==> src/rtl/cpu_pkg.sv <==
// Shared CPU decode definitions: opcode values, opcode classes and sequencer state encoding.
// Used by the control unit and by later decode/hazard logic.
package cpu_pkg;

  localparam logic [4:0] OP_ADD  = 5'b00011;
  localparam logic [4:0] OP_SUB  = 5'b00100;
  localparam logic [4:0] OP_AND  = 5'b00101;
  localparam logic [4:0] OP_OR   = 5'b00110;
  localparam logic [4:0] OP_SHR  = 5'b00111;
  localparam logic [4:0] OP_SHRA = 5'b01000;
  localparam logic [4:0] OP_SHL  = 5'b01001;
  localparam logic [4:0] OP_ROR  = 5'b01010;
  localparam logic [4:0] OP_ROL  = 5'b01011;
  localparam logic [4:0] OP_MUL  = 5'b01111;
  localparam logic [4:0] OP_DIV  = 5'b10000;
  localparam logic [4:0] OP_NEG  = 5'b10001;
  localparam logic [4:0] OP_NOT  = 5'b10010;
  localparam logic [4:0] OP_NOP  = 5'b11010;
  localparam logic [4:0] OP_HALT = 5'b11011;

  typedef enum logic [2:0] {
    CLS_RTYPE,
    CLS_UNARY,
    CLS_MULDIV,
    CLS_NOP,
    CLS_HALT,
    CLS_ILLEGAL
  } op_class_t;

  typedef enum logic [3:0] {
    ST_RST,
    ST_T0,
    ST_T1,
    ST_T2,
    ST_T3,
    ST_T4,
    ST_T5,
    ST_T6,
    ST_HALT
  } state_t;

endpackage

==> src/rtl/cu_op_class.sv <==
// Combinational opcode classifier: 5-bit opcode to instruction class.
module cu_op_class
  import cpu_pkg::*;
(
  input  logic [4:0] op,
  output logic [2:0] cls
);

  always_comb begin
    cls = CLS_ILLEGAL;
    case (op)
      OP_ADD, OP_SUB, OP_AND, OP_OR, OP_SHR,
      OP_SHRA, OP_SHL, OP_ROR, OP_ROL: cls = CLS_RTYPE;
      OP_NEG, OP_NOT:                  cls = CLS_UNARY;
      OP_MUL, OP_DIV:                  cls = CLS_MULDIV;
      OP_NOP:                          cls = CLS_NOP;
      OP_HALT:                         cls = CLS_HALT;
      default:                         cls = CLS_ILLEGAL;
    endcase
  end

endmodule

==> src/rtl/control_unit.sv <==
// Hardwired Moore sequencer: fetch T0-T2, execute T3-T6, halt on HALT opcode or Stop.
// Outputs decode from state plus IR opcode, so clear drops them without a clock edge.
module control_unit
  import cpu_pkg::*;
#(
  parameter int IR_W = 32,
  parameter int OP_W = 5
) (
  input  logic            Clock,
  input  logic            clear,
  input  logic [IR_W-1:0] IR,
  input  logic            Stop,
  output logic            PCout,
  output logic            Zhighout,
  output logic            Zlowout,
  output logic            MDRout,
  output logic            HIout,
  output logic            LOout,
  output logic            PCin,
  output logic            MARin,
  output logic            MDRin,
  output logic            IRin,
  output logic            Yin,
  output logic            Zin,
  output logic            HIin,
  output logic            LOin,
  output logic            IncPC,
  output logic            Read,
  output logic            Gra,
  output logic            Grb,
  output logic            Grc,
  output logic            Rin,
  output logic            Rout,
  output logic [OP_W-1:0] opcode,
  output logic            Run,
  output logic            illegal
);

  state_t          state;
  state_t          ret_state;
  logic [OP_W-1:0] ir_op;
  logic [2:0]      cls;
  logic            unused_ir;

  assign ir_op     = IR[IR_W-1 -: OP_W];
  assign unused_ir = ^IR[IR_W-OP_W-1:0];

  cu_op_class u_op_class (
    .op  (ir_op),
    .cls (cls)
  );

  // Every execute path returns here; Stop only matters on this edge.
  assign ret_state = Stop ? ST_HALT : ST_T0;

  always_ff @(posedge Clock or posedge clear) begin
    if (clear) begin
      state <= ST_RST;
    end else begin
      case (state)
        ST_RST:  state <= ST_T0;
        ST_T0:   state <= ST_T1;
        ST_T1:   state <= ST_T2;
        ST_T2:   state <= ST_T3;
        ST_T3: begin
          if (cls == CLS_RTYPE || cls == CLS_UNARY || cls == CLS_MULDIV)
            state <= ST_T4;
          else if (cls == CLS_HALT)
            state <= ST_HALT;
          else
            state <= ret_state;
        end
        ST_T4:   state <= (cls == CLS_RTYPE || cls == CLS_MULDIV) ? ST_T5 : ret_state;
        ST_T5:   state <= (cls == CLS_MULDIV) ? ST_T6 : ret_state;
        ST_T6:   state <= ret_state;
        ST_HALT: state <= ST_HALT;
        default: state <= ST_RST;
      endcase
    end
  end

  always_comb begin
    PCout = 1'b0; Zhighout = 1'b0; Zlowout = 1'b0; MDRout = 1'b0;
    HIout = 1'b0; LOout = 1'b0;
    PCin = 1'b0; MARin = 1'b0; MDRin = 1'b0; IRin = 1'b0;
    Yin = 1'b0; Zin = 1'b0; HIin = 1'b0; LOin = 1'b0;
    IncPC = 1'b0; Read = 1'b0;
    Gra = 1'b0; Grb = 1'b0; Grc = 1'b0; Rin = 1'b0; Rout = 1'b0;
    opcode = '0; illegal = 1'b0;
    Run = (state != ST_RST) && (state != ST_HALT);
    case (state)
      ST_T0: begin PCout = 1'b1; MARin = 1'b1; IncPC = 1'b1; Zin = 1'b1; end
      ST_T1: begin Zlowout = 1'b1; PCin = 1'b1; Read = 1'b1; MDRin = 1'b1; end
      ST_T2: begin MDRout = 1'b1; IRin = 1'b1; end
      ST_T3: begin
        case (cls)
          CLS_RTYPE:   begin Grb = 1'b1; Rout = 1'b1; Yin = 1'b1; end
          CLS_UNARY:   begin Grb = 1'b1; Rout = 1'b1; Zin = 1'b1; opcode = ir_op; end
          CLS_MULDIV:  begin Gra = 1'b1; Rout = 1'b1; Yin = 1'b1; end
          CLS_ILLEGAL: illegal = 1'b1;
          default: ;
        endcase
      end
      ST_T4: begin
        case (cls)
          CLS_RTYPE:  begin Grc = 1'b1; Rout = 1'b1; Zin = 1'b1; opcode = ir_op; end
          CLS_UNARY:  begin Zlowout = 1'b1; Gra = 1'b1; Rin = 1'b1; end
          CLS_MULDIV: begin Grb = 1'b1; Rout = 1'b1; Zin = 1'b1; opcode = ir_op; end
          default: ;
        endcase
      end
      ST_T5: begin
        if (cls == CLS_RTYPE) begin
          Zlowout = 1'b1; Gra = 1'b1; Rin = 1'b1;
        end else if (cls == CLS_MULDIV) begin
          Zlowout = 1'b1; LOin = 1'b1;
        end
      end
      ST_T6: begin Zhighout = 1'b1; HIin = 1'b1; end
      default: ;
    endcase
  end

endmodule

==> config.mk <==
export PLATFORM = asap7
export DESIGN_NAME = control_unit
export DESIGN_NICKNAME = d
export VERILOG_FILES = /design/src/rtl/cpu_pkg.sv /design/src/rtl/cu_op_class.sv /design/src/rtl/control_unit.sv
export SDC_FILE = /design/constraint.sdc
export NUM_CORES = 1
export LEC_CHECK = 0
export BUFFER_PORTS_ARGS = -buffer_cell BUFx4_ASAP7_75t_R
export CAP_MARGIN = 20
export CORE_MARGIN = 1
export CORE_UTILIZATION = 47
export CORNER = BC
export CTS_BUF_LIST = BUFx8_ASAP7_75t_R
export DETAILED_ROUTE_END_ITERATION = 16
export GPL_ROUTABILITY_DRIVEN = 0
export GPL_TIMING_DRIVEN = 0
export PLACE_DENSITY = 0.88
export REMOVE_ABC_BUFFERS = 1
export SYNTH_ARGS = -nofsm -noshare
export SYNTH_HDL_FRONTEND = slang
export SYNTH_SLANG_ARGS = --single-unit
==> constraint.sdc <==
# times in ps, capacitances in fF
create_clock -name Clock -period 536 [get_ports Clock]
set_clock_uncertainty 20 [all_clocks]
set_input_delay 26.8 -clock Clock [delete_from_list [all_inputs] [get_ports Clock]]
set_output_delay 26.8 -clock Clock [all_outputs]
set_load 1 [all_outputs]
==> out/results.ini, run 1 <==
[outcome]
status=finished, final reports clean

[die]
ios=63
core.rowCount=17
initial_core_util_pct=50.1
die-area_sq_um=46.6
core-area_sq_um=21.8
die_h_um=6.82
die_w_um=6.82

[layout]
synthToLayoutAreaGrowth_pct=37.5
top_register=state
seq_area_sq_um=1.52
drive_gt1_share_pct=52.6
largest_register_ffs=4
biggestRegsByFlops=state: 4 flops
fill_cells=137
stdcell_count=169
diodes=0
multi_input_area_sq_um=7.55
nets=172

[power]
power.switching_uw=55.4
power_frac_comb_pct=63.6
p_leak_nw=10.5
internal_power_uw=103
sw_frac_of_total_pct=35.0
ir_drop_uv=5120
seq_power_share_pct=16.9
pwr-share-clk_pct=19.5
power_density_mw_per_mm2=10500

[clocking]
clockBufferDepth=2
root_buffer=BUFx8
cts.reportedPaths.clkPinSlew_ps=7
clk_latency_ps=31
cts_buffers=3
cts_tree=done
postCtsSetupRepairBufs=0
htree_levels=1
ctsResizeCount=0
cts.sinks=4

[worst_setup_path]
cp_cell_sequence=INVx1 -> AND2x2 -> AND3x1 -> AO21x2 -> OR2x4 -> BUFx4
reg2reg_depth=5
slowest_delay_ps=59
critPathSlowestCell=DFFASRHQNx1
reg2reg_to=state[2]$_DFF_PP0_
setup.worst_path.class=flop to output port
reg2reg_from=state[2]$_DFF_PP0_
start_kind=flop
worst_ep_required_time_ps=489
worst_setup_path_end_kind=output port
crit_fanout=8
worstPathArrival_ps=233
r2r_slack_ps=322

[drt]
first_pass_iters=2
drtAntennaViolNets=0
drc=0
wl_per_cell_um=1.54
drtIter0Drc=9
dr_wl_m4_um=39
wl_m2_um=83
vias_per_cell=6.09
m3_length_um=128
wl_um=261
vias=1030

[global_routing]
grt_use_total_pct=7.34
grt_max_degree=10
grt-ovfl-total=0
grt_pass1_vias=1023
grt_pass1_wl_um=432

[yosys]
async_flop_share_pct=100
syn_area_per_cell_sq_um=0.104
synth_area_sq_um=10.9
synth_cells=105
synthFlopType=DFFASRHQNx1
synth_cell_type_count=32
yosysSeqAreaShare_pct=13.9
yosys_register_bits=4
synth_warnings=1

[sta]
fmax_mhz=3570
post-route-min-period_ps=280
final_hold_viol_count=0
fin_crit_sh_pct=52.3
rsz0062_at_grt=false
relSlewSlack_pct=84.2
finalSetupTns_ps=0
tightest_slew_ps=50.6
drv_slew=0
setup_violations=0

[place]
placed_cells=164
hpwl_um=214
portBuffers=33

[run]
cap_viol_max_count=0

[hold_path]
worst_hold_path_type=primary input to async pin

## power by group through the flow
stage	Sequential [mW]	Clock, mW	Combinational [mW]
final	0.0268	0.0309	0.101
after global routing	0.0270	0.0314	0.105
after CTS	0.0264	0.0308	0.101
after detailed placement	0.0264	0	0.100
after global placement	0.0264	0	0.0988
after floorplan	0.0251	0	0.0576
## metrics by stage
step / setup slack (ps) / total power [mW] / hold slack (ps) / utilization [%] / instance area (sq um)
after floorplan: 325 / 0.0827 / 2.06 / - / 10.0
after detailed placement: 289 / 0.127 / 21.6 / 65.8 / 14.4
after global placement: 291 / 0.125 / 21.8 / 65.8 / 14.4
after global routing: 252 / 0.163 / 9.78 / 68.9 / 15.0
final: 256 / 0.158 / 8.70 / 68.9 / 15.0
after CTS: 259 / 0.158 / 9.10 / 68.9 / 15.0
## synth_stat cells, types with 3 or more instances
cell type	count	area share (%)
AO21x1	6	4.8
AND3x1	13	10
OR4x2	3	3.2
BUFx6f	3	4.0
OR3x1	5	4.0
OAI21x1	4	4.3
DFFASRHQNx1	4	14
OA21x2	4	3.7
INVx1	11	4.4
AND2x2	13	10
BUFx2	8	5.3
NAND2x1	4	3.2
## worst max-delay path, delay by kind of cell (launching register included)
kind | cells | cell delay [ps]
buf+inv | 2 | 37
simple gates | 3 | 77
flops | 1 | 59
compound gates | 1 | 27
## repair_timing
action	4_1_cts	5_1_grt
hold endpoints to repair	4	0
hold buffers	2	0
endpoints found under the setup margin	0	0
## layout make-up
type	count	area share, %
Tie cell	6	1.75
Timing Repair Buffer	35	23.4
Multi-Input combinational cell	74	50.2
Clock buffer	3	3.49
Inverter	13	4.46
Tap cell	34	6.60
Sequential cell	4	10.1
## placed cells by master, fill, tap and decap left out, types with 3 or more instances in the layout
cell          n
AND3x1       13
AND2x2       13
TIEHIx1       4
BUFx8         3
OAI21x1       4
OA21x2        4
OR4x2         3
OR3x1         5
DFFASRHQNx1   4
NAND2x1       4
AO21x1        6
BUFx4        33
INVx1        11
## routing by layer
| metal | part of all wire (%) | up-vias | GRT usage (%) |
|---|---|---|---|
| M7 | 0 | - | 0 |
| M6 | 0 | 0 | 0 |
| M5 | 3.8 | 0 | 3.02 |
| M4 | 15 | 12 | 2.57 |
| M3 | 49 | 80 | 15.8 |
| M2 | 32 | 526 | 14.3 |
| M1 | - | 412 | - |
## worst max-delay path by stage
stage                       startpoint  slack [ps]    to
finish              state[2]$_DFF_PP0_         256  Rout
global route        state[2]$_DFF_PP0_         252   Zin
CTS                 state[2]$_DFF_PP0_         259  Rout
detailed placement              IR[31]         289  Rout
global placement                IR[31]         291   Zin
floorplan           state[2]$_DFF_PP0_         325  Rout
## cell families (layout without fill, tap and decap cells)
family / after synthesis / after routing / synth area share, %
buffers and inverters: 25 / 51 / 16.3
xor gates and xnor gates: 1 / 1 / 1.47
other: 2 / 6 / 0.800
AOI/OAI and AO/OA: 23 / 23 / 23.7
and+or+nand+nor: 50 / 50 / 43.9
DFF: 4 / 4 / 13.9
Note: power is estimated with default switching activity, not from simulation.
==> run 2, diff against run 1 <==
--- a/config.mk
+++ b/config.mk
@@ -5,6 +5,7 @@
 export SDC_FILE = /design/constraint.sdc
 export NUM_CORES = 1
 export LEC_CHECK = 0
+export ABC_AREA = 1
 export BUFFER_PORTS_ARGS = -buffer_cell BUFx4_ASAP7_75t_R
 export CAP_MARGIN = 20
 export CORE_MARGIN = 1
@@ -14,7 +15,7 @@
 export DETAILED_ROUTE_END_ITERATION = 16
 export GPL_ROUTABILITY_DRIVEN = 0
 export GPL_TIMING_DRIVEN = 0
-export PLACE_DENSITY = 0.88
+export PLACE_DENSITY = 0.83
 export REMOVE_ABC_BUFFERS = 1
 export SYNTH_ARGS = -nofsm -noshare
 export SYNTH_HDL_FRONTEND = slang
==> constraint.sdc (replaced) <==
# times in ps, capacitances in fF
create_clock -name Clock -period 260 [get_ports Clock]
set_clock_uncertainty 20 [all_clocks]
set_input_delay 13 -clock Clock [delete_from_list [all_inputs] [get_ports Clock]]
set_output_delay 13 -clock Clock [all_outputs]
set_load 1 [all_outputs]
==> out/results.ini, run 2 <==
[layout]
final_cell_mix=BUFx4 (33), INVx1 (21), NAND2x1 (13), AOI21x1 (13), NOR2x1 (11)
largest_register_ffs=4
final_common_cell=BUFx4
synthToLayoutAreaGrowth_pct=31.7
fill_cells=153
diodes=0
utilization_pct=66.2
drive_gt1_share_pct=41.0
nets=198
top_register=state
biggestRegsByFlops=state: 4 flops

[clocking]
postCtsSetupRepairBufs=0
ctsResizeCount=0
htree_levels=1
root_buffer=BUFx8
postCtsHoldBufs=5
cts.sinks=4
clockBufferDepth=2
clk_latency_ps=30
cts_buffers=3
cts.reportedPaths.clkPinSlew_ps=6
cts_tree=done

[sta]
fin_crit_sh_pct=94.1
post-route-min-period_ps=245
relSlewSlack_pct=85.9
tightest_slew_ps=45.1
drv_slew=0
rsz0062_at_grt=false
fmax_mhz=4090
finalHoldWorstSlack_ps=2.52
final_hold_viol_count=0
finalSetupTns_ps=0
setup_violations=0

[die]
core-area_sq_um=27.4
initial_core_util_pct=50.3
die_w_um=7.42
core.rowCount=19
die-area_sq_um=55.0
die_h_um=7.42
ios=63

[place]
portBuffers=33
hpwl_um=238

[worst_setup_path]
crit_fanout=7
start_kind=flop
cp_cell_sequence=INVx1 -> NOR2x1 -> AND3x1 -> AND3x4 -> INVx4 -> NAND3x1 -> BUFx4
slowest_delay_ps=46
critPathSlowestCell=DFFASRHQNx1
setup.worst_path.class=flop to output port
worst_ep_required_time_ps=227
worst_setup_path_end_kind=output port
worstPathArrival_ps=212

[drt]
drtIter0Drc=11
wl_um=257
wl_per_cell_um=1.29
drc=0
vias_per_cell=5.42
vias=1078
drtAntennaViolNets=0
first_pass_iters=2

[yosys]
yosys_register_bits=4
synth_area_sq_um=13.8
async_flop_share_pct=100
synth_top_area_share_pct=11.0
synth_cells=129
synth_common_cells=INVx1 (21), AOI21x1 (13), NAND2x1 (13)
synthFlopType=DFFASRHQNx1
yosysMostFrequentCell=INVx1
post-synth-top-area-cell=AOI21x1
synth_warnings=1
synthTopCellsByArea=AOI21x1 (11%), DFFASRHQNx1 (11%), OAI21x1 (8.5%)
synth_cell_type_count=28
yosysSeqAreaShare_pct=11.0
syn_area_per_cell_sq_um=0.107

[global_routing]
grt-ovfl-total=0
grt_max_degree=8
grt_pass1_vias=1083
grt_pass1_wl_um=470
grt_use_total_pct=6.21

[hold_path]
worst_hold_path_type=primary input to flop

[run]
cap_viol_max_count=0

[power]
ir_drop_uv=8920
fin_total_pwr_uw=348
power_density_mw_per_mm2=19100
p_leak_nw=11.3

[outcome]
status=finished, final reports clean

[run 2: cell types whose count changed in the layout (fill, tap and decap cells not counted), sizes merged, moves of 4 or more]
cell,previous run,this run
NAND3,0,7
OR3,6,1
NOR2,1,14
OA21,4,0
NAND2,6,20
AND3,13,8
AOI21,2,13
AND2,13,3
INV,13,26
OAI21,4,10
AO21,8,1
[run 2: stage by stage]
| stage | std cells | area [sq um] | setup WS (ps) |
|---|---|---|---|
| floorplan | 120 | 12.8 | 76.0 |
| global placement | 191 | 17.3 | 48.0 |
| detailed placement | 191 | 17.3 | 46.1 |
| CTS | 199 | 18.2 | 15.4 |
| global route | 199 | 18.2 | 10.6 |
| finish | 199 | 18.2 | 15.2 |
[run 2: cells by family after synthesis]
family                    share of synthesized area [%]
and+or+nand+nor                                    48.4
buffers and inverters                              17.5
other                                             0.634
AOI/OAI and AO/OA                                  21.1
xor gates and xnor gates                           1.27
DFF                                                11.0
[run 2: power by group]
group          switching (mW)  internal [mW]
Sequential             0.0126         0.0367
Combinational           0.118          0.118
Clock                  0.0107         0.0518
[run 2: metal layers]
| layer | track usage, % | vias to the layer above | wire (um) |
|---|---|---|---|
| M1 | - | 449 | - |
| M2 | 11.5 | 563 | 84 |
| M3 | 13.5 | 51 | 137 |
| M4 | 3.26 | 15 | 26 |
| M5 | 1.85 | 0 | 10 |
| M6 | 0 | 0 | 0 |
| M7 | 0 | - | 0 |
[run 2: worst paths after layout]
| path | from | endpoint | slack [ps] | depth (start not counted) |
|---|---|---|---|---|
| setup reg to reg | state[3]$_DFF_PP0_ | state[2]$_DFF_PP0_ | 68 | 6 |
| hold / removal | Stop | state[0]$_DFF_PP0_ | 3 | 5 |
| hold reg to reg | state[0]$_DFF_PP0_ | state[0]$_DFF_PP0_ | 46 | 4 |
| max in group asynchronous | clear | state[1]$_DFF_PP0_ | 206 | 5 |
| min in group asynchronous | clear | state[3]$_DFF_PP0_ | 3 | 5 |
| setup / recovery | state[3]$_DFF_PP0_ | Rout | 15 | 7 |
[run 2: cell type report]
cell class / instances / area, sq um / area share (%)
clock buffers: 3 / 0.525 / 2.89
inverters: 26 / 1.25 / 6.90
multi-input cells: 84 / 9.77 / 53.8
flip-flops and latches: 4 / 1.52 / 8.35
well taps: 38 / 1.11 / 6.10
tie cells: 6 / 0.262 / 1.44
repair buffers: 38 / 3.73 / 20.5
[run 2: worst max-delay path: cells and delay by family (launching register included)]
family,cells,cell delay (ps)
buf+inv,3,43
flops,1,46
simple gates,4,90
